**src/rtl/div_pkg.sv**
```systemverilog
// Shared types and helpers for the sequential signed restoring divider.
package div_pkg;

    localparam int unsigned DefaultWidth = 5;
    localparam int unsigned MagWidth     = 32;

    typedef enum logic [2:0] {
        StIdle  = 3'd0,
        StLoadD = 3'd1,
        StCalc  = 3'd2,
        StFix   = 3'd3,
        StDone  = 3'd4
    } state_e;

    // Conditional two's-complement negate; callers zero-extend a narrower value and keep the
    // low bits, which gives |x| for a negative operand (most-negative maps to 2^(W-1)).
    function automatic logic [MagWidth-1:0] twos_mag(input logic [MagWidth-1:0] value,
                                                     input logic                neg);
        return neg ? ({MagWidth{1'b0}} - value) : value;
    endfunction

endpackage

```
**src/rtl/seq_divider_if.sv**
```systemverilog
// Operand-load / result bundle of the sequential divider.
interface seq_divider_if #(
    parameter int unsigned W = div_pkg::DefaultWidth
) ();
    logic         start;
    logic [W-1:0] data_in;
    logic [W-1:0] quotient;
    logic [W-1:0] remainder;
    logic         busy;
    logic         done;
    logic         div_by_zero;
    logic         overflow;

    modport master (
        output start, data_in,
        input  quotient, remainder, busy, done, div_by_zero, overflow
    );

    modport slave (
        input  start, data_in,
        output quotient, remainder, busy, done, div_by_zero, overflow
    );
endinterface

```
**src/rtl/div_controller.sv**
```systemverilog
// Divider sequencing FSM: IDLE -> LOAD_D -> CALC (W steps) -> FIX -> DONE -> IDLE.
module div_controller
    import div_pkg::*;
(
    input  logic clk,
    input  logic rst_n,
    input  logic start_i,
    input  logic a_neg_i,
    input  logic count_zero_i,
    output logic load_dvd_o,
    output logic load_dvs_o,
    output logic shift_o,
    output logic restore_o,
    output logic dec_o,
    output logic fix_o,
    output logic busy_o,
    output logic done_o
);
    state_e state_q, state_d;
    logic   busy_q, busy_d;
    logic   done_q, done_d;

    always_comb begin
        state_d    = state_q;
        busy_d     = busy_q;
        done_d     = 1'b0;
        load_dvd_o = 1'b0;
        load_dvs_o = 1'b0;
        shift_o    = 1'b0;
        restore_o  = 1'b0;
        dec_o      = 1'b0;
        fix_o      = 1'b0;

        case (state_q)
            StIdle: begin
                if (start_i) begin
                    load_dvd_o = 1'b1;
                    busy_d     = 1'b1;
                    state_d    = StLoadD;
                end
            end
            StLoadD: begin
                load_dvs_o = 1'b1;
                state_d    = StCalc;
            end
            StCalc: begin
                shift_o   = 1'b1;
                restore_o = a_neg_i;
                dec_o     = 1'b1;
                if (count_zero_i) begin
                    state_d = StFix;
                end
            end
            StFix: begin
                fix_o   = 1'b1;
                busy_d  = 1'b0;
                done_d  = 1'b1;
                state_d = StDone;
            end
            StDone: begin
                state_d = StIdle;
            end
            default: begin
                busy_d  = 1'b0;
                state_d = StIdle;
            end
        endcase
    end

    always_ff @(posedge clk or negedge rst_n) begin
        if (!rst_n) begin
            state_q <= StIdle;
            busy_q  <= 1'b0;
            done_q  <= 1'b0;
        end else begin
            state_q <= state_d;
            busy_q  <= busy_d;
            done_q  <= done_d;
        end
    end

    assign busy_o = busy_q;
    assign done_o = done_q;

endmodule

```
**src/rtl/div_datapath.sv**
```systemverilog
// A/Q/M restoring-division datapath: operand capture, one iteration per step, sign fix-up.
module div_datapath
    import div_pkg::*;
#(
    parameter int unsigned W = DefaultWidth
) (
    input  logic         clk,
    input  logic         rst_n,
    input  logic [W-1:0] data_in_i,
    input  logic         load_dvd_i,
    input  logic         load_dvs_i,
    input  logic         shift_i,
    input  logic         restore_i,
    input  logic         dec_i,
    input  logic         fix_i,
    output logic         a_neg_o,
    output logic         count_zero_o,
    output logic [W-1:0] quotient_o,
    output logic [W-1:0] remainder_o,
    output logic         div_by_zero_o,
    output logic         overflow_o
);
    localparam int unsigned CntW = $clog2(W + 1);

    logic [W:0]      a_q, a_d;
    logic [W-1:0]    q_q, q_d;
    logic [W-1:0]    m_q, m_d;
    logic [W-1:0]    dvd_q, dvd_d;
    logic [CntW-1:0] cnt_q, cnt_d;
    logic            sgn_dvd_q, sgn_dvd_d;
    logic            sgn_dvs_q, sgn_dvs_d;
    logic            dz_q, dz_d;
    logic [W-1:0]    quo_q, quo_d;
    logic [W-1:0]    rem_q, rem_d;
    logic            dbz_q, dbz_d;
    logic            ovf_q, ovf_d;

    logic [W:0]          a_shift;
    logic [W:0]          a_trial;
    logic [MagWidth-1:0] in_mag;
    logic [MagWidth-1:0] q_signed;
    logic [MagWidth-1:0] r_signed;
    logic                q_neg;
    logic                unused_bits;

    assign a_shift = {a_q[W-1:0], q_q[W-1]};
    assign a_trial = a_shift - {1'b0, m_q};
    assign a_neg_o = a_trial[W];

    // High on the step that takes the iteration count to zero.
    assign count_zero_o = (cnt_q == CntW'(1));

    assign q_neg    = sgn_dvd_q ^ sgn_dvs_q;
    assign in_mag   = twos_mag(MagWidth'(data_in_i), data_in_i[W-1]);
    assign q_signed = twos_mag(MagWidth'(q_q), q_neg);
    assign r_signed = twos_mag(MagWidth'(a_q[W-1:0]), sgn_dvd_q);

    // A never goes negative after restore, so its top bit is only a borrow guard.
    assign unused_bits = ^{in_mag[MagWidth-1:W], q_signed[MagWidth-1:W],
                           r_signed[MagWidth-1:W], a_q[W]};

    always_comb begin
        a_d       = a_q;
        q_d       = q_q;
        m_d       = m_q;
        dvd_d     = dvd_q;
        cnt_d     = cnt_q;
        sgn_dvd_d = sgn_dvd_q;
        sgn_dvs_d = sgn_dvs_q;
        dz_d      = dz_q;
        quo_d     = quo_q;
        rem_d     = rem_q;
        dbz_d     = dbz_q;
        ovf_d     = ovf_q;

        if (load_dvd_i) begin
            dvd_d     = data_in_i;
            sgn_dvd_d = data_in_i[W-1];
            q_d       = in_mag[W-1:0];
            a_d       = '0;
            dz_d      = 1'b0;
        end

        if (load_dvs_i) begin
            sgn_dvs_d = data_in_i[W-1];
            m_d       = in_mag[W-1:0];
            cnt_d     = CntW'(W);
            dz_d      = (data_in_i == '0);
        end

        if (shift_i) begin
            // Restoring simply discards the trial difference.
            a_d = restore_i ? a_shift : a_trial;
            q_d = {q_q[W-2:0], ~restore_i};
        end

        if (dec_i) begin
            cnt_d = cnt_q - CntW'(1);
        end

        if (fix_i) begin
            if (dz_q) begin
                quo_d = '1;
                rem_d = dvd_q;
                dbz_d = 1'b1;
                ovf_d = 1'b0;
            end else begin
                quo_d = q_signed[W-1:0];
                rem_d = r_signed[W-1:0];
                dbz_d = 1'b0;
                ovf_d = (q_q == {1'b1, {(W-1){1'b0}}}) && !q_neg;
            end
        end
    end

    always_ff @(posedge clk or negedge rst_n) begin
        if (!rst_n) begin
            a_q       <= '0;
            q_q       <= '0;
            m_q       <= '0;
            dvd_q     <= '0;
            cnt_q     <= '0;
            sgn_dvd_q <= 1'b0;
            sgn_dvs_q <= 1'b0;
            dz_q      <= 1'b0;
            quo_q     <= '0;
            rem_q     <= '0;
            dbz_q     <= 1'b0;
            ovf_q     <= 1'b0;
        end else begin
            a_q       <= a_d;
            q_q       <= q_d;
            m_q       <= m_d;
            dvd_q     <= dvd_d;
            cnt_q     <= cnt_d;
            sgn_dvd_q <= sgn_dvd_d;
            sgn_dvs_q <= sgn_dvs_d;
            dz_q      <= dz_d;
            quo_q     <= quo_d;
            rem_q     <= rem_d;
            dbz_q     <= dbz_d;
            ovf_q     <= ovf_d;
        end
    end

    assign quotient_o    = quo_q;
    assign remainder_o   = rem_q;
    assign div_by_zero_o = dbz_q;
    assign overflow_o    = ovf_q;

endmodule

```
**src/rtl/seq_divider.sv**
```systemverilog
// Sequential signed restoring divider: serial operand load, one quotient bit per clock.
module seq_divider
    import div_pkg::*;
#(
    parameter int unsigned W = DefaultWidth
) (
    input logic          clk,
    input logic          rst_n,
    seq_divider_if.slave bus
);
    logic load_dvd;
    logic load_dvs;
    logic shift;
    logic restore;
    logic dec;
    logic fix;
    logic a_neg;
    logic count_zero;

    div_controller u_ctrl (
        .clk          (clk),
        .rst_n        (rst_n),
        .start_i      (bus.start),
        .a_neg_i      (a_neg),
        .count_zero_i (count_zero),
        .load_dvd_o   (load_dvd),
        .load_dvs_o   (load_dvs),
        .shift_o      (shift),
        .restore_o    (restore),
        .dec_o        (dec),
        .fix_o        (fix),
        .busy_o       (bus.busy),
        .done_o       (bus.done)
    );

    div_datapath #(
        .W (W)
    ) u_dp (
        .clk           (clk),
        .rst_n         (rst_n),
        .data_in_i     (bus.data_in),
        .load_dvd_i    (load_dvd),
        .load_dvs_i    (load_dvs),
        .shift_i       (shift),
        .restore_i     (restore),
        .dec_i         (dec),
        .fix_i         (fix),
        .a_neg_o       (a_neg),
        .count_zero_o  (count_zero),
        .quotient_o    (bus.quotient),
        .remainder_o   (bus.remainder),
        .div_by_zero_o (bus.div_by_zero),
        .overflow_o    (bus.overflow)
    );

endmodule
```
**src/flat_wrapper.sv**
```systemverilog
// flat-port wrapper written by rule: the top's interface ports become plain ports
module seq_divider_flat import div_pkg::*;
#(
    parameter int unsigned W = DefaultWidth
)
  (clk, rst_n, bus_start, bus_data_in, bus_quotient, bus_remainder, bus_busy, bus_done, bus_div_by_zero, bus_overflow);
  seq_divider_if #(.W(W)) bus_i ();
  input logic clk;
  input logic rst_n;
  input wire logic [$bits(bus_i.start)-1:0] bus_start;
  input wire logic [$bits(bus_i.data_in)-1:0] bus_data_in;
  output wire logic [$bits(bus_i.quotient)-1:0] bus_quotient;
  output wire logic [$bits(bus_i.remainder)-1:0] bus_remainder;
  output wire logic [$bits(bus_i.busy)-1:0] bus_busy;
  output wire logic [$bits(bus_i.done)-1:0] bus_done;
  output wire logic [$bits(bus_i.div_by_zero)-1:0] bus_div_by_zero;
  output wire logic [$bits(bus_i.overflow)-1:0] bus_overflow;
  assign bus_i.start = bus_start;
  assign bus_i.data_in = bus_data_in;
  assign bus_quotient = bus_i.quotient;
  assign bus_remainder = bus_i.remainder;
  assign bus_busy = bus_i.busy;
  assign bus_done = bus_i.done;
  assign bus_div_by_zero = bus_i.div_by_zero;
  assign bus_overflow = bus_i.overflow;
  seq_divider #(.W(W)) u_core (.clk(clk), .rst_n(rst_n), .bus(bus_i));
endmodule
```
**config.mk**
```make
export PLATFORM = ihp-sg13g2
export DESIGN_NAME = seq_divider_flat
export DESIGN_NICKNAME = d
export VERILOG_FILES = /design/src/rtl/div_pkg.sv /design/src/rtl/seq_divider_if.sv /design/src/rtl/div_controller.sv /design/src/rtl/div_datapath.sv /design/src/rtl/seq_divider.sv /design/src/flat_wrapper.sv
export SDC_FILE = /design/constraint.sdc
export NUM_CORES = 1
export LEC_CHECK = 0
export ABC_AREA = 1
export BUFFER_PORTS_ARGS = -buffer_cell sg13g2_buf_4
export CORE_MARGIN = 25
export CORE_UTILIZATION = 50
export DETAILED_ROUTE_END_ITERATION = 12
export HOLD_SLACK_MARGIN = 0.06
export PLACE_DENSITY = 0.71
export SYNTH_ARGS = -nofsm -noshare
export SYNTH_HDL_FRONTEND = slang
export SYNTH_SLANG_ARGS = --single-unit
```
**constraint.sdc**
```tcl
create_clock -name clk -period 1.79 [get_ports clk]
set_clock_uncertainty 0.05 [all_clocks]
set_input_delay 0.179 -clock clk [delete_from_list [all_inputs] [get_ports clk]]
set_output_delay 0.179 -clock clk [all_outputs]
set_load 0.02 [all_outputs]
```
**ihp-sg13g2_excerpts/config.mk**
```make
# From ihp-sg13g2/config.mk (excerpt)
# The design's config.mk overrides what is set with ?=.
export DONT_USE_CELLS += \
sg13g2_lgcp_1 \
sg13g2_sighold \
sg13g2_slgcp_1 \
sg13g2_dfrbp_2
export MIN_ROUTING_LAYER    ?= Metal2
export MAX_ROUTING_LAYER    ?= Metal5
```
**ihp-sg13g2_excerpts/tech.lef**
```lef
# From ihp-sg13g2/lef/sg13g2_tech.lef (excerpt)
LAYER Metal1
  TYPE ROUTING ;
  DIRECTION HORIZONTAL ;
  PITCH 0.42 ;
  WIDTH 0.16 ;
END Metal1
LAYER Metal2
  TYPE ROUTING ;
  DIRECTION VERTICAL ;
  PITCH 0.48 ;
  WIDTH 0.20 ;
END Metal2
LAYER Metal3
  TYPE ROUTING ;
  DIRECTION HORIZONTAL ;
  PITCH 0.42 ;
  WIDTH 0.20 ;
END Metal3
LAYER Metal4
  TYPE ROUTING ;
  DIRECTION VERTICAL ;
  PITCH 0.48 ;
  WIDTH 0.20 ;
END Metal4
LAYER Metal5
  TYPE ROUTING ;
  DIRECTION HORIZONTAL ;
  PITCH 0.42 ;
  WIDTH 0.20 ;
END Metal5
# From ihp-sg13g2/lef/sg13g2_stdcell.lef (excerpt)
SITE CoreSite
  CLASS CORE ;
  SIZE 0.48 BY 3.78 ;
END CoreSite
```
**ihp-sg13g2_excerpts/setRC.tcl**
```tcl
# From ihp-sg13g2/setRC.tcl (excerpt)
# Resistance in kohm and capacitance in pF, per um of wire. Final timing uses extracted values instead.
set_layer_rc -layer Metal2 -resistance 2.53519E-03 -capacitance 1.69121E-04
set_layer_rc -layer Metal3 -resistance 1.54329E-03 -capacitance 1.82832E-04
set_layer_rc -layer Metal4 -resistance 6.31424E-04 -capacitance 1.66454E-04
set_layer_rc -layer Metal5 -resistance 6.84051E-04 -capacitance 8.57431E-05
set_wire_rc -signal -resistance 2.07259E-03 -capacitance 1.73072E-04
set_wire_rc -clock -resistance 2.48603E-03 -capacitance 1.44812E-04
```
**ihp-sg13g2_excerpts/cells.lib**
```liberty
/* An excerpt, not the whole library; the values are those that the flow read. It holds, for a
   selection of cell families, the type with the most instances after synthesis of the first run.
   Some cells of the worst setup path after synthesis of the first run are included. Delay tables
   are given for some arcs of that path, cut to the rows and columns near its slews and loads. Where
   several tables fit an arc's edges, the slowest sets its delay; tables that set no delay on this
   path are left out. Everything else is left out. */
/* ihp-sg13g2/lib/sg13g2_stdcell_typ_1p20V_25C.lib */
library (sg13g2_stdcell_typ_1p20V_25C) {
  delay_model : table_lookup;
  capacitive_load_unit (1,pf);
  leakage_power_unit : "1pW";
  time_unit : "1ns";
  voltage_unit : "1V";
  input_threshold_pct_fall : 50;
  input_threshold_pct_rise : 50;
  nom_temperature : 25;
  nom_voltage : 1.2;
  output_threshold_pct_fall : 50;
  output_threshold_pct_rise : 50;
  slew_lower_threshold_pct_fall : 20;
  slew_lower_threshold_pct_rise : 20;
  slew_upper_threshold_pct_fall : 80;
  slew_upper_threshold_pct_rise : 80;
  operating_conditions (sg13g2_stdcell_typ_1p20V_25C) {
    process : 1;
    temperature : 25;
    voltage : 1.2;
  }
  lu_table_template (TIMING_DELAY_7x7ds1) {
    variable_1 : input_net_transition;
    variable_2 : total_output_net_capacitance;
  }
  cell (sg13g2_a22oi_1) {
    area : 10.8486;
    pin (Y) {
      direction : "output";
      function : "!((A1*A2)+(B1*B2))";
      timing () {
        related_pin : "B2";
        timing_sense : negative_unate;
        timing_type : combinational;
        when : "(A1 * !A2)";
        cell_fall (TIMING_DELAY_7x7ds1) {
          index_1 ("0.0186, 0.0966");
          index_2 ("0.001, 0.0234");
          values ( \
            "0.0346027, 0.128508", \
            "0.0598503, 0.170419" \
          );
        }
      }
    }
    pin (A1) {
      direction : "input";
      capacitance : 0.00310361;
      rise_capacitance : 0.00308057;
      fall_capacitance : 0.00312665;
    }
    pin (A2) {
      direction : "input";
      capacitance : 0.00309569;
      rise_capacitance : 0.00314706;
      fall_capacitance : 0.00304433;
    }
    pin (B1) {
      direction : "input";
      capacitance : 0.00303787;
      rise_capacitance : 0.00317505;
      fall_capacitance : 0.0029007;
    }
    pin (B2) {
      direction : "input";
      capacitance : 0.00301539;
      rise_capacitance : 0.00307879;
      fall_capacitance : 0.002952;
    }
  }
  cell (sg13g2_dfrbpq_1) {
    area : 48.9888;
    cell_leakage_power : 510.516;
    pin (Q) {
      direction : "output";
      function : "IQ";
    }
    pin (CLK) {
      direction : "input";
      capacitance : 0.00276968;
      rise_capacitance : 0.00296935;
      fall_capacitance : 0.00253673;
    }
    pin (D) {
      direction : "input";
      capacitance : 0.00141962;
      rise_capacitance : 0.00140953;
      fall_capacitance : 0.00142972;
    }
    pin (RESET_B) {
      direction : "input";
      capacitance : 0.00508666;
      rise_capacitance : 0.00509659;
      fall_capacitance : 0.00507838;
    }
    ff (IQ,IQN) {
      clear : "RESET_B'";
      clocked_on : "CLK";
      next_state : "D";
    }
  }
  cell (sg13g2_inv_1) {
    area : 5.4432;
    cell_leakage_power : 63.0032;
    pin (Y) {
      direction : "output";
      function : "!(A)";
    }
    pin (A) {
      direction : "input";
      capacitance : 0.00286745;
      rise_capacitance : 0.0029192;
      fall_capacitance : 0.00281571;
    }
  }
  cell (sg13g2_nand2_1) {
    area : 7.2576;
    cell_leakage_power : 81.2456;
    pin (Y) {
      direction : "output";
      function : "!(A*B)";
    }
    pin (A) {
      direction : "input";
      capacitance : 0.00288593;
      rise_capacitance : 0.00292764;
      fall_capacitance : 0.00284422;
    }
    pin (B) {
      direction : "input";
      capacitance : 0.00297812;
      rise_capacitance : 0.00309603;
      fall_capacitance : 0.0028602;
    }
  }
  cell (sg13g2_nand3_1) {
    area : 9.072;
    pin (Y) {
      direction : "output";
      function : "!(A*B*C)";
      timing () {
        related_pin : "A";
        timing_sense : negative_unate;
        timing_type : combinational;
        cell_rise (TIMING_DELAY_7x7ds1) {
          index_1 ("0.0186, 0.0966");
          index_2 ("0.001, 0.0234");
          values ( \
            "0.0256186, 0.0893872", \
            "0.0492942, 0.132368" \
          );
        }
      }
    }
    pin (A) {
      direction : "input";
      capacitance : 0.00287977;
      rise_capacitance : 0.00291574;
      fall_capacitance : 0.0028438;
    }
    pin (B) {
      direction : "input";
      capacitance : 0.00300949;
      rise_capacitance : 0.00311491;
      fall_capacitance : 0.00290407;
    }
    pin (C) {
      direction : "input";
      capacitance : 0.00297917;
      rise_capacitance : 0.00310025;
      fall_capacitance : 0.00285809;
    }
  }
  cell (sg13g2_nor2_1) {
    area : 7.2576;
    cell_leakage_power : 82.9235;
    pin (Y) {
      direction : "output";
      function : "!(A+B)";
    }
    pin (A) {
      direction : "input";
      capacitance : 0.00304068;
      rise_capacitance : 0.00301218;
      fall_capacitance : 0.00306918;
    }
    pin (B) {
      direction : "input";
      capacitance : 0.00291906;
      rise_capacitance : 0.00299277;
      fall_capacitance : 0.00284534;
    }
  }
  cell (sg13g2_nor2_2) {
    area : 10.8864;
    pin (Y) {
      direction : "output";
      function : "!(A+B)";
      timing () {
        related_pin : "A";
        timing_sense : negative_unate;
        timing_type : combinational;
        cell_fall (TIMING_DELAY_7x7ds1) {
          index_1 ("0.0186, 0.0966, 0.174");
          index_2 ("0.001, 0.0234, 0.039");
          values ( \
            "0.0236448, 0.0508169, 0.0683908", \
            "0.0488899, 0.091966, 0.11369", \
            "0.0630889, 0.119788, 0.147083" \
          );
        }
      }
    }
    pin (A) {
      direction : "input";
      capacitance : 0.00580332;
      rise_capacitance : 0.0057576;
      fall_capacitance : 0.00584904;
    }
    pin (B) {
      direction : "input";
      capacitance : 0.00560432;
      rise_capacitance : 0.00575112;
      fall_capacitance : 0.00545751;
    }
  }
  cell (sg13g2_o21ai_1) {
    area : 9.072;
    cell_leakage_power : 126.64;
    pin (Y) {
      direction : "output";
      function : "!((A1+A2)*B1)";
      timing () {
        related_pin : "B1";
        timing_sense : negative_unate;
        timing_type : combinational;
        when : "(!A1 * A2)";
        cell_rise (TIMING_DELAY_7x7ds1) {
          index_1 ("0.0186, 0.0966, 0.174");
          index_2 ("0.001, 0.0234");
          values ( \
            "0.0262113, 0.103863", \
            "0.049992, 0.147256", \
            "0.0625123, 0.18345" \
          );
        }
      }
    }
    pin (A1) {
      direction : "input";
      capacitance : 0.00337155;
      rise_capacitance : 0.00346418;
      fall_capacitance : 0.00327892;
    }
    pin (A2) {
      direction : "input";
      capacitance : 0.0033406;
      rise_capacitance : 0.00352754;
      fall_capacitance : 0.00315366;
    }
    pin (B1) {
      direction : "input";
      capacitance : 0.00320963;
      rise_capacitance : 0.00329962;
      fall_capacitance : 0.00311964;
    }
  }
}
```
Yosys cells after proc, flatten, opt, wreduce, memory -nomap -nowiden
Index checks and enable logic that the tools add are counted.
- bits in registers: 43
- bits of input ports: 8
- output and inout port bits: 14
- logic and storage cells: 68
- $add $sub $neg: 5
- equality and inequality tests: 8
- mux-type cells: 27
- bitwise gates (word level): 3
- reduce and logical (&&, ||, !) cells: 10
- operators with widths (kind ; number):
    5-bit two-way mux ; 10
    1-bit by 5-bit subtractor with 5-bit output (first input constant) ; 3
    3-bit two-way mux ; 4
    3-bit one-hot mux with 4 select lines ; 1
    1-bit two-way mux ; 11
    3-bit by 1-bit == test with 1-bit output (second input constant) ; 2
    3-bit by 2-bit == test with 1-bit output (second input constant) ; 2
    2-bit nonzero test ; 3
    6-bit by 5-bit subtractor with 6-bit output ; 1
    5-bit == test (second input constant) ; 1
    5-bit logical NOT ; 1
    2-bit AND reduction ; 2
    3-bit == test (second input constant) ; 1
    3-bit logical NOT ; 1
    3-bit OR reduction ; 1
    3-bit by 1-bit subtractor with 3-bit output (second input constant) ; 1
    2-bit by 1-bit != test with 1-bit output (second input constant) ; 1
    2-bit != test (second input constant) ; 1
    1-bit NOT ; 2
    1-bit one-hot mux with 2 select lines ; 1
    1-bit logical AND ; 1
    1-bit logical NOT ; 1
    1-bit XOR ; 1

Longest topological paths before layout
Gate-level depths: netlist of the first run.
- depth in word-level cells: 4
- mapped depth: 15
- depth with buffers taken out: 15

By module
Synthesis of the first run repeated with hierarchy kept, for this count alone.
- cells, all modules: 253
- area, all modules: 3895.1 um2
- modules (own cells, without submodules) (module ; instances ; cells an instance ; area an instance (um2) ; sequential area each (um2)):
    div_datapath ; 1 ; 224 ; 3436.1 ; 1812.6
    div_controller ; 1 ; 29 ; 459.0 ; 244.9

Worst setup path before layout of the first run
No wires, ideal clock.
- path type: flip-flop to flip-flop
- start point: register u_core.u_dp.q_q[4]
- end point: register u_core.u_dp.a_q[4]
- setup time: 0.128 ns
- arrival: 1.074 ns
- data required time: 1.612 ns
- slack: 0.538 ns
- stages on the path, launching flop included: 13
- buffers on the path: 0
- clock period less this slack: 1.252 ns
- cell sequence: dfrbpq_1 > nor2_2 > o21ai_1 > nand2_2 > nand2_2 > nand2_2 > nand2_2 > nand2_2 > nand3_1 > nand3_1 > inv_2 > a22oi_1 > o21ai_1
- word-level cells in the longest chain between the ends: 4
- RTL lines (item ; line ; text):
    from (decl) ; div_datapath.sv:26 ; logic [W-1:0] q_q, q_d;
    from (signal assigned) ; div_datapath.sv:132 ; q_q <= q_d;
    6-bit by 5-bit subtractor with 6-bit output (*) ; div_datapath.sv:47 ; assign a_trial = a_shift - {1'b0, m_q};
    1-bit two-way mux ; div_controller.sv:34 ; case (state_q)
    5-bit two-way mux (*) ; div_datapath.sv:93 ; a_d = restore_i ? a_shift : a_trial;
    5-bit two-way mux (*) ; div_datapath.sv:91 ; if (shift_i) begin
    to (signal assigned) ; div_datapath.sv:118 ; a_q <= '0;
    to (signal assigned) ; div_datapath.sv:131 ; a_q <= a_d;
    to (decl) ; div_datapath.sv:25 ; logic [W:0] a_q, a_d;
Mark *: on every way between the ends. The rest lies on a longest branch, timed or not.
A chain may end at the register's enable or synchronous reset.

Worst setup path in the final report of the first run
- start point: register u_core.u_dp.q_q[4]
- end point: register u_core.u_dp.a_q[3]
The elaborated chain is that of the path after synthesis.

Use of the excerpt's cells after synthesis of the first run
- instances and area (library cell ; number ; total area (um2)):
    dfrbpq_1 ; 42 ; 2057.5
    inv_1 ; 38 ; 206.8
    nand2_1 ; 37 ; 268.5
    o21ai_1 ; 25 ; 226.8
    nor2_1 ; 20 ; 145.2
    nand3_1 ; 15 ; 136.1
    a22oi_1 ; 10 ; 108.5
    nor2_2 ; 2 ; 21.8
    types not in the excerpt (14) ; 58 ; 622.3
    total ; 247 ; 3793.5

Slew, load and delay along the worst setup path after synthesis of the first run
No wires, ideal clock.
- path type: flip-flop to flip-flop
- clock arrival at the launching flip-flop: 0.0000 ns
- arcs (library cell ; arc ; edge in and out ; slew at the input (ns) ; load (pF) ; cell delay (ns) ; arrival at the output (ns)):
    dfrbpq_1 ; CLK->Q ; rise->rise ; 0.0000 ; 0.0237 ; 0.2134 ; 0.2134
    nor2_2 ; A->Y ; rise->fall ; 0.1045 ; 0.0094 ; 0.0670 ; 0.2804
    o21ai_1 ; A1->Y ; fall->rise ; 0.0422 ; 0.0080 ; 0.1251 ; 0.4055
    nand2_2 ; A->Y ; rise->fall ; 0.1174 ; 0.0084 ; 0.0725 ; 0.4780
    nand2_2 ; A->Y ; fall->rise ; 0.0541 ; 0.0121 ; 0.0476 ; 0.5257
    nand2_2 ; A->Y ; rise->fall ; 0.0410 ; 0.0055 ; 0.0442 ; 0.5699
    nand2_2 ; A->Y ; fall->rise ; 0.0421 ; 0.0080 ; 0.0373 ; 0.6072
    nand2_2 ; A->Y ; rise->fall ; 0.0363 ; 0.0086 ; 0.0499 ; 0.6571
    nand3_1 ; A->Y ; fall->rise ; 0.0462 ; 0.0031 ; 0.0407 ; 0.6978
    nand3_1 ; B->Y ; rise->fall ; 0.0394 ; 0.0201 ; 0.1775 ; 0.8753
    inv_2 ; A->Y ; fall->rise ; 0.1912 ; 0.0189 ; 0.0907 ; 0.9660
    a22oi_1 ; B2->Y ; rise->fall ; 0.0742 ; 0.0031 ; 0.0626 ; 1.0286
    o21ai_1 ; B1->Y ; fall->rise ; 0.0748 ; 0.0014 ; 0.0450 ; 1.0736
- arrival: 1.0736 ns
- data required time: 1.6119 ns
- slack: 0.5383 ns

==> metrics.csv, run 1 <==
metric,value,unit
Post-Route Setup TNS,0,ns
Starting Density,52.8,%
Setup Slack @ Placement,0.347,ns
min cycle time layout,1.49,ns
Max Buffers Root-to-Sink,2,
leakage power,197,nW
cell row count,22,
Post-CTS Resized,0,
CP startpoint kind,flip-flop,
first-pass GRT wire length,10100,um
H-Tree Depth,3,
"CP delay by family, top",simple AND/OR/NAND/NOR gates,
DRC,0,
Min-Delay Path Class,input pin to async pin,
Int Pwr,0.00258,W
detailed-route wire length,6310,um
Seq pwr share,55.1,%
Max IR drop VDD,6180,uV
Slew headroom,84.5,%
Syn Nets,255,
core area,7190,um^2
cell mode on critical path,nand2_2,
Routability Congestion,0.464,
TAP cells,0,
grt total ovfl,0,
layout cell share with drive strength beyond 1,13.7,%
final hold viol count,0,
GRT Overall Usage,4.73,%
DR iter-0 viols,65,
CP Buf/Inv Count,1,
worst-path fanout max,6,
crit-path cells,nor2_2 > o21ai_1 > nand2_2 > nand2_2 > nand2_2 > nand2_2 > nand2_2 > nand3_1 > nand3_1 > inv_2 > a22oi_1 > o21ai_1,
WP data arrival,1.54,ns
Root Buffer,buf_4,
Metal3 wire length,2870,um
final hold slack,0.0965,ns
highest-delay cell along the critical path,dfrbpq_1,
Sink Count,42,
initial antenna violation count,0,
RSZ-0062 raised after global routing,no,
Fmax,672,MHz
vias in the first global route,1705,
CP Class,flip-flop to flip-flop,
Metal4 wire len,114,um
Switching Share,31.0,%
net count reported at finish,297,
Mean Syn Cell Area,15.4,um^2
"Largest stage delay, worst path",0.26,ns
synth warn,1,
"Reg clk slew, reported paths",0.04,ns
"most common cell after layout, fill and taps aside",inv_1,
Vias/cell,5.81,
via count,1701,
CP Capture Type,flip-flop,
Post-Syn Area,3790,um^2
Die ar.,18800,um^2
Switch Pwr,0.00116,W
Power Density,860,nW/um^2
max-cap viol count,0,
Worst-Margin Slew,0.390,ns
Synth Instances,247,
largest net degree at the start of global routing,9,
# port buffers,21,
Critical Path RT,1.84,ns
post-synthesis sequential area ratio,54.2,%
Synth Register Bits,42,
later-pin clock latency in the skew report,0.23,ns
Final Power,0.00374,W
clock share of power,11.0,%
setup violators final,0,
CTS tree,done,
Die H,137,um
number of setup buffers added after CTS,0,
fin worst setup slack,0.303,ns
synth unique cells,22,
outcome,completed,
chip width,137,um
# diodes,0,
period utilization,83.1,%
DP HPWL,4940,um
max-fanout violation count,0,
Initial DRT Pass Iterations,4,
Finished Core Util,60.5,%
cts bufs inserted,9,
Hold Buf Count CTS,1,
Gate power share,34.0,%
post-route ant nets,0,
wire length on Metal2,3320,um
num ports,22,
Routed wire per std cell,21.5,um
area growth from synthesis to layout,14.5,%
most frequent cells in the layout,"inv_1 (44), dfrbpq_1 (42), nand2_1 (37)",
Final Max Tran Viols,0,
fillers,391,
==> synth_stat cells <==
master | count | area [um^2]
xor2_1 | 3 | 43.5
inv_1 | 38 | 207
a21o_1 | 4 | 50.8
nand4_1 | 1 | 10.9
nand3_1 | 15 | 136
nand3b_1 | 2 | 25.4
a21oi_1 | 13 | 118
nand2b_1 | 4 | 36.3
or2_1 | 2 | 18.1
o21ai_1 | 25 | 227
a22oi_1 | 10 | 108
xnor2_1 | 9 | 131
nor3_1 | 4 | 36.3
dfrbpq_1 | 42 | 2060
nor2_1 | 20 | 145
buf_1 | 4 | 29.0
nor2b_1 | 2 | 18.1
nand2_2 | 5 | 54.4
a221oi_1 | 2 | 29.0
nand2_1 | 37 | 269
nor2_2 | 2 | 21.8
inv_2 | 3 | 21.8
==> worst register-to-register path, stage delays in order, from the launching register on <==
cell and delay (ns):
dfrbpq_1 0.26, nor2_2 0.09, o21ai_1 0.14, nand2_2 0.08, nand2_2 0.05, nand2_2 0.05, nand2_2 0.05, nand2_2 0.06
nand3_1 0.05, nand3_1 0.23, inv_2 0.13, a22oi_1 0.08, o21ai_1 0.05
==> state kept, by name (all words and copies together), names as in the netlist <==
register                   cells
u_core.u_ctrl.busy_o           1
u_core.u_ctrl.done_o           1
u_core.u_ctrl.state_q          3
u_core.u_dp.a_q                5
u_core.u_dp.cnt_q              3
u_core.u_dp.div_by_zero_o      1
u_core.u_dp.dvd_q              5
u_core.u_dp.dz_q               1
u_core.u_dp.m_q                5
u_core.u_dp.overflow_o         1
u_core.u_dp.q_q                5
u_core.u_dp.quotient_o         5
u_core.u_dp.remainder_o        5
u_core.u_dp.sgn_dvs_q          1
==> power by group through the flow <==
stage	sequential [W]	clock, W	combinational, W
floorplan	0.00209	0	0.000827
global placement	0.00206	0	0.00124
detailed placement	0.00208	0	0.00127
CTS	0.00206	0.000426	0.00128
global route	0.00210	0.000458	0.00143
finish	0.00206	0.000410	0.00127
==> cell families (layout without fill, tap and decap cells) <==
group,count (synthesis),after routing,share of synthesized area (%)
simple gates,94,94,20.3
xor+xnor,12,12,4.59
buf+inv,45,91,6.79
compound gates,54,54,14.1
flops,42,42,54.2
==> final timing paths <==
check / slack [ns] / cells past startpoint / endpoint / start
worst max register to register: 0.30 / 12 / u_core.u_dp.a_q[3] / u_core.u_dp.q_q[4]
worst min register to register: 0.25 / 2 / u_core.u_dp.quotient_o[2] / u_core.u_dp.quotient_o[2]
worst max-delay path: 0.30 / 12 / u_core.u_dp.a_q[3] / u_core.u_dp.q_q[4]
worst min-delay path: 0.1 / 1 / u_core.u_dp.q_q[2] / rst_n
max in group asynchronous: 1.10 / 3 / u_core.u_ctrl.busy_o / rst_n
min in group clk: 0.10 / 3 / u_core.u_dp.dvd_q[4] / bus_data_in[4]
==> cell type report <==
class | instances | area (um^2) | area share, %
clock buffer | 9 | 131 | 3.01
sequential | 42 | 2060 | 47.4
multi-input combinational | 160 | 1480 | 34.0
clock inverter | 6 | 32.7 | 0.752
timing repair buffer | 35 | 415 | 9.57
inverter | 41 | 229 | 5.26
==> stage by stage <==
| step | instances | area, um^2 |
|---|---|---|
| detailed placement | 277 | 4160 |
| global placement | 277 | 4160 |
| global route | 293 | 4340 |
| CTS | 293 | 4340 |
| floorplan | 247 | 3790 |
| finish | 293 | 4340 |
==> layer usage <==
| metal | global-route usage, % | share of wire [%] | vias up |
|---|---|---|---|
| Metal5 | 0 | 0 | - |
| Metal4 | 0 | 1.8 | 0 |
| Metal3 | 7.90 | 46 | 30 |
| Metal2 | 11.4 | 53 | 748 |
| Metal1 | - | - | 923 |
Power figures use the tool's default switching activity.
==> inputs of run 2 (changes only) <==
--- a/config.mk
+++ b/config.mk
@@ -11,7 +11,7 @@
 export CORE_UTILIZATION = 50
 export DETAILED_ROUTE_END_ITERATION = 12
 export HOLD_SLACK_MARGIN = 0.06
-export PLACE_DENSITY = 0.71
+export PLACE_DENSITY = 0.74
 export SYNTH_ARGS = -nofsm -noshare
 export SYNTH_HDL_FRONTEND = slang
 export SYNTH_SLANG_ARGS = --single-unit
==> constraint.sdc (replaced) <==
create_clock -name clk -period 1.2 [get_ports clk]
set_clock_uncertainty 0.05 [all_clocks]
set_input_delay 0.12 -clock clk [delete_from_list [all_inputs] [get_ports clk]]
set_output_delay 0.12 -clock clk [all_outputs]
set_load 0.02 [all_outputs]
==> metrics.csv, run 2 (same netlist as run 1, synthesis figures left out) <==
metric,value,unit,change
Switch Pwr,0.00190,W,was 0.00116 W
cts bufs inserted,9,,unchanged
# port buffers,21,,unchanged
Setup Slack @ Placement,-0.128,ns,was 0.347 ns
Max IR drop VDD,10400,uV,was 6180 uV
# diodes,0,,unchanged
Fmax,727,MHz,was 672 MHz
Worst-Margin Slew,0.300,ns,was 0.390 ns
DR iter-0 viols,115,,was 65
Final Max Tran Viols,0,,unchanged
via count,1861,,"was 1,701"
Switching Share,31.7,%,was 31.0%
"Reg clk slew, reported paths",0.05,ns,was 0.04 ns
layout cell share with drive strength beyond 1,18.2,%,was 13.7%
final hold viol count,0,,unchanged
area post-placement,4300,um^2,was 4160 um^2
Finished Core Util,65.6,%,was 60.5%
most frequent cells in the layout,"inv_1 (44), dfrbpq_1 (39), buf_1 (34)",,"was inv_1 (44), dfrbpq_1 (42), nand2_1 (37)"
fillers,367,,was 391
Final Cell Area,4710,um^2,was 4340 um^2
later-pin clock latency in the skew report,0.23,ns,about the same
Critical path origin,u_core.u_dp.m_q[0],,was u_core.u_dp.q_q[4]
area growth from synthesis to layout,24.2,%,was 14.5%
net count reported at finish,332,,was 297
max-cap viol count,0,,unchanged
WHS Path Cells,3,,
Hold Path End,u_core.u_dp.dvd_q[1],,
DRC,0,,unchanged
Power Density,1270,nW/um^2,was 860 nW/um^2
TAP cells,0,,unchanged
Slew headroom,88.0,%,was 84.5%
WP data arrival,1.44,ns,was 1.54 ns
num ports,22,,unchanged
outcome,finished with violations,,was completed
RSZ-0062 raised after global routing,yes,,was no
Vias/cell,5.66,,was 5.81
"most common cell after layout, fill and taps aside",inv_1,,unchanged
vias in the first global route,1883,,"was 1,705"
flop-to-flop setup slack,-0.18,ns,was 0.30 ns
R2R depth,16,,was 12
Min-Delay Path Class,input pin to flip-flop,,was input pin to async pin
CP startpoint kind,flip-flop,,unchanged
Gate power share,38.8,%,was 34.0%
worst reg2reg startpoint,u_core.u_dp.m_q[0],,was u_core.u_dp.q_q[4]
period utilization,115,%,was 83.1%
CP Class,flip-flop to flip-flop,,unchanged
Multi-input gate area,1510,um^2,was 1480 um^2
GRT Overall Usage,5.30,%,was 4.73%
hold_sp,bus_data_in[1],,
Starting Density,52.8,%,unchanged
Sink Count,42,,unchanged
CTS tree,done,,unchanged
Routability Congestion,0.463,,was 0.464
H-Tree Depth,3,,unchanged
largest net degree at the start of global routing,9,,unchanged
worst-path fanout max,6,,unchanged
Initial DRT Pass Iterations,4,,unchanged
DP HPWL,5300,um,was 4940 um
Root Buffer,buf_4,,unchanged
CP Capture Type,flip-flop,,unchanged
Register Area,2060,um^2,about the same
Die H,137,um,unchanged
Critical Path RT,1.26,ns,was 1.84 ns
first-pass GRT wire length,11200,um,"was 10,100 um"
chip width,137,um,unchanged
Die ar.,18800,um^2,unchanged
max-fanout violation count,0,,unchanged
clock share of power,10.5,%,was 11.0%
leakage power,182,nW,was 197 nW
Routed wire per std cell,21.6,um,was 21.5 um
grt total ovfl,0,,unchanged
cell row count,22,,unchanged
Seq pwr share,50.7,%,was 55.1%
worst reg2reg endpoint,u_core.u_dp.a_q[0],,was u_core.u_dp.a_q[3]
Int Pwr,0.00408,W,was 0.00258 W
initial antenna violation count,0,,unchanged
Max Buffers Root-to-Sink,2,,unchanged
setup violators final,6,,was 0
fin worst setup slack,-0.175,ns,was 0.303 ns
core area,7190,um^2,unchanged
post-route ant nets,0,,unchanged
detailed-route wire length,7100,um,was 6310 um
violated checks,setup timing,,
min cycle time layout,1.38,ns,was 1.49 ns
run 2: power by group through the flow:
stage,sequential [W],clock [W],combinational [W]
floorplan,0.00313,0,0.00124
global placement,0.00304,0,0.00200
detailed placement,0.00306,0,0.00206
CTS,0.00304,0.000644,0.00220
global route,0.00309,0.000694,0.00261
finish,0.00303,0.000627,0.00232
run 2: how the worst max path moves through the flow:
stage / end / slack [ns]
2_1_floorplan: u_core.u_dp.a_q[4] / -0.01
3_3_place_gp: u_core.u_dp.a_q[0] / -0.07
3_5_place_dp: u_core.u_dp.a_q[0] / -0.13
4_1_cts: u_core.u_dp.a_q[0] / -0.11
5_1_grt: u_core.u_dp.a_q[0] / -0.24
6_report: u_core.u_dp.a_q[0] / -0.18
run 2: through the flow:
step	power (W)	setup TNS, ns	hold slack (ns)	cells
3_3_place_gp	0.00504	-0.269	0.232	293
2_1_floorplan	0.00437	-0.0286	0.167	247
6_report	0.00598	-0.839	0.0992	329
3_5_place_dp	0.00512	-0.650	0.238	293
5_1_grt	0.00639	-1.49	0.0926	329
4_1_cts	0.00588	-0.437	0.0878	326
run 2: timing repair:
action / CTS / global route
setup buffers: 11 / 4
hold buffers: 6 / 0
resized for setup: 0 / 11
setup endpoints to repair: 6 / 16
pin swaps: 1 / 6
hold endpoints to repair: 6 / 0
run 2: layer usage:
layer   wire [um]  track usage, %  share of wire [%]
Metal2       3790            13.4                 53
Metal3       3030            8.15                 43
Metal4        283           0.212                4.0
Metal5          0               0                  0
run 2: critical path, cell delays in order, from the launching register on:
cell and delay, ns:
dfrbpq_2 0.19, inv_2 0.04, nor2_2 0.03, o21ai_1 0.18, nand2_2 0.10, nand2_2 0.05, nand2_2 0.05, nand2_2 0.04
nand2_2 0.07, nand2_2 0.05, nand2_2 0.04, nand3_1 0.05, buf_4 0.12, nand2_2 0.05, nand2_2 0.03, nand3_1 0.07
nand2_1 0.05
run 2: final cells by class:
class | count | area share, %
flip-flops and latches | 42 | 43.8
multi-input cells | 160 | 32.0
repair buffers | 70 | 15.7
inverters | 41 | 4.93
clock buffers | 10 | 2.93
clock inverters | 6 | 0.693
==> inputs of run 3 (changes only) <==
--- a/config.mk
+++ b/config.mk
@@ -5,7 +5,6 @@
 export SDC_FILE = /design/constraint.sdc
 export NUM_CORES = 1
 export LEC_CHECK = 0
-export ABC_AREA = 1
 export BUFFER_PORTS_ARGS = -buffer_cell sg13g2_buf_4
 export CORE_MARGIN = 25
 export CORE_UTILIZATION = 50
==> metrics.csv, run 3 <==
metric,value,unit,change
# port buffers,21,,unchanged
Starting Density,52.0,%,was 52.8%
Die ar.,19600,um^2,"was 18,800 um^2"
Compound-Gate Fraction of Synth Area,15.8,%,was 14.1%
leading cell type by number of instances after synthesis,dfrbpq_1,,unchanged
layout cell share with drive strength beyond 1,13.4,%,was 18.2%
Metal2 Resource Use GR,12.3,%,was 13.4%
Synth Register Bits,42,,unchanged
post-synth top area cell,dfrbpq_1,,unchanged
later-pin clock latency in the skew report,0.23,ns,about the same
Root Buffer,buf_4,,unchanged
Synth Instances,247,,unchanged
WP data arrival,1.35,ns,was 1.44 ns
Fmax,774,MHz,was 727 MHz
net count reported at finish,332,,unchanged
max-fanout violation count,0,,unchanged
largest net degree at the start of global routing,9,,unchanged
RSZ-0062 raised after global routing,yes,,unchanged
max-cap viol count,0,,unchanged
DR iter-0 viols,119,,was 115
worst-path fanout max,4,,was 6
fin worst setup slack,-0.0916,ns,was -0.175 ns
setup violators final,5,,was 6
Metal4 Usage GRT,0.307,%,was 0.212%
num ports,22,,unchanged
Initial DRT Pass Iterations,4,,unchanged
grt total ovfl,0,,unchanged
Post-Route Setup TNS,-0.285,ns,was -0.839 ns
ranking of synthesized cells by area,"dfrbpq_1 (51%), o21ai_1 (8.1%), nand2_1 (5.2%)",,"was dfrbpq_1 (54%), nand2_1 (7.1%), o21ai_1 (6.0%)"
cts bufs inserted,9,,unchanged
CP Class,flip-flop to flip-flop,,unchanged
Die H,140,um,was 137 um
DRC,0,,unchanged
Mean Syn Cell Area,16.4,um^2,was 15.4 um^2
Register Area,2060,um^2,about the same
largest family of logic cells by synthesized area,simple AND/OR/NAND/NOR gates,,unchanged
via count,1888,,"was 1,861"
Post-Syn Area,4040,um^2,was 3790 um^2
first-pass GRT wire length,11300,um,"was 11,200 um"
"most common cell after layout, fill and taps aside",buf_1,,was inv_1
highest-delay cell along the critical path,dfrbpq_2,,unchanged
Metal3 Track Usage GR,8.51,%,was 8.15%
TAP cells,0,,unchanged
violated checks,setup timing,,unchanged
Syn Nets,255,,unchanged
Synth top cells by count,"dfrbpq_1 (42), o21ai_1 (36), nand2_1 (29)",,"was dfrbpq_1 (42), inv_1 (38), nand2_1 (37)"
CTS tree,done,,unchanged
vias in the first global route,1886,,"was 1,883"
Critical Path RT,1.25,ns,was 1.26 ns
final hold slack,0.0874,ns,was 0.0992 ns
Worst-Margin Slew,0.309,ns,was 0.300 ns
chip width,140,um,was 137 um
Max IR drop VDD,7240,uV,"was 10,400 uV"
clock share of power,10.6,%,was 10.5%
Sink Count,42,,unchanged
H-Tree Depth,3,,unchanged
CP startpoint kind,flip-flop,,unchanged
Power Density,1200,nW/um^2,was 1270 nW/um^2
CP Capture Type,flip-flop,,unchanged
synth warn,1,,unchanged
core area,7760,um^2,was 7190 um^2
Min-Delay Path Class,input pin to flip-flop,,unchanged
synth unique cells,27,,was 22
most frequent cells in the layout,"buf_1 (45), dfrbpq_1 (40), o21ai_1 (36)",,"was inv_1 (44), dfrbpq_1 (39), buf_1 (34)"
"Largest stage delay, worst path",0.20,ns,was 0.19 ns
GRT Overall Usage,5.18,%,was 5.30%
area share of the largest cell type after synthesis,50.9,%,was 54.2%
post-synthesis sequential area ratio,50.9,%,was 54.2%
detailed-route wire length,6960,um,was 7100 um
crit-path cells,nor2b_2 > a21oi_1 > a221oi_1 > buf_2 > a21o_2 > nand4_1 > xor2_1 > o21ai_1,,was inv_2 > nor2_2 > o21ai_1 > nand2_2 > nand2_2 > nand2_2 > nand2_2 > nand2_2 > nand2_2 > nand2_2 > nand3_1 > buf_4 > nand2_2 > nand2_2 > nand3_1 > nand2_1
Routed wire per std cell,21.2,um,was 21.6 um
Vias/cell,5.74,,was 5.66
Slew headroom,87.7,%,was 88.0%
DP HPWL,5500,um,was 5300 um
multiplexer area fraction after synthesis,3.64,%,was 0%
Routability Congestion,0.500,,was 0.463
busiest grt layer,Metal2,,unchanged
Max Buffers Root-to-Sink,2,,unchanged
fillers,418,,was 367
# diodes,0,,unchanged
Gate power share,39.3,%,was 38.8%
cell row count,23,,was 22
outcome,finished with violations,,unchanged
Switch Pwr,0.00177,W,was 0.00190 W
period utilization,108,%,was 115%
"Reg clk slew, reported paths",0.04,ns,was 0.05 ns
post-route ant nets,0,,unchanged
Seq pwr share,50.1,%,was 50.7%
Multi-input gate area,1810,um^2,was 1510 um^2
initial antenna violation count,0,,unchanged
leakage power,204,nW,was 182 nW
final hold viol count,0,,unchanged
post-synthesis simple-gate area fraction,18.0,%,was 20.3%
area growth from synthesis to layout,21.3,%,was 24.2%
Final Max Tran Viols,0,,unchanged
Int Pwr,0.00412,W,was 0.00408 W
min cycle time layout,1.29,ns,was 1.38 ns
Switching Share,30.1,%,was 31.7%
Main synth FF type,dfrbpq_1,,unchanged
xor-xnor portion of the synthesized cell area,7.19,%,was 4.59%
==> run 3: cell count changes after synthesis, moves of 8 or more <==
cell and change:
nor2_1 -8, nor2b_1 +9, inv_1 -23, o21ai_1 +11
nand2_1 -8, nand3_1 -13
==> run 3: cells by family (layout without fill, tap and decap cells) <==
group | Yosys count | after routing
multiplexers | 8 | 8
flip-flops | 42 | 42
XOR/XNOR | 20 | 20
buffers and inverters | 26 | 108
AND/OR/NAND/NOR | 86 | 86
AO/OA/AOI/OAI | 65 | 65
==> run 3: power by group through the flow <==
stage | Combinational [W] | Sequential, W | Clock (W)
floorplan | 0.00149 | 0.00301 | 0
global placement | 0.00223 | 0.00297 | 0
detailed placement | 0.00228 | 0.00299 | 0
CTS | 0.00232 | 0.00296 | 0.000637
global route | 0.00259 | 0.00301 | 0.000699
finish | 0.00232 | 0.00296 | 0.000624
==> run 3: what timing repair did <==
| action | CTS | global route |
|---|---|---|
| setup endpoints to repair | 5 | 7 |
| hold buffers | 6 | 0 |
| hold endpoints to repair | 6 | 0 |
| resized for setup | 1 | 1 |
| setup buffers | 2 | 0 |
| pin swaps | 5 | 4 |
| gates cloned | 0 | 0 |
==> run 3: metrics by stage <==
step,total power (W),utilization (%),instance area [um^2],std cells,worst slack (ns)
after global placement,0.00520,59.4,4610,305,-0.0262
after floorplan,0.00450,-,4040,247,-0.0670
final,0.00590,63.1,4900,329,-0.0916
after global routing,0.00630,63.1,4900,329,-0.198
after CTS,0.00592,63.0,4890,329,-0.0863
after detailed placement,0.00526,59.4,4610,305,-0.0829
==> run 3: worst paths after layout <==
check,startpoint,end,slack (ns),cells past startpoint
hold / removal,bus_data_in[0],u_core.u_dp.m_q[0],0.09,2
min in group asynchronous,rst_n,u_core.u_dp.quotient_o[3],0.41,2
setup / recovery,u_core.u_dp.m_q[2],u_core.u_dp.a_q[1],-0.09,8
setup reg to reg,u_core.u_dp.m_q[2],u_core.u_dp.a_q[1],-0.09,8
hold reg to reg,u_core.u_dp.remainder_o[3],u_core.u_dp.remainder_o[3],0.24,2
max in group asynchronous,rst_n,u_core.u_dp.dvd_q[1],0.37,3
==> run 3: metal layers <==
metal	share of wire (%)	routed length (um)	vias up
Metal3	46	3190	39
Metal5	0	0	-
Metal1	-	-	1027
Metal2	50	3460	822
Metal4	4.5	310	0
==> run 3: critical path, delay by kind of cell (launching register included) <==
kind | cells | cell delay, ns
flip-flops | 1 | 0.20
buffers and inverters | 1 | 0.13
AO/OA/AOI/OAI | 4 | 0.41
AND/OR/NAND/NOR | 2 | 0.25
XOR/XNOR | 1 | 0.13
==> run 3: cell type report <==
type | count | share of cell area, %
sequential | 42 | 42.1
multi-input combinational | 179 | 36.9
timing repair buffer | 77 | 15.9
clock buffer | 10 | 2.81
inverter | 15 | 1.67
clock inverter | 6 | 0.667
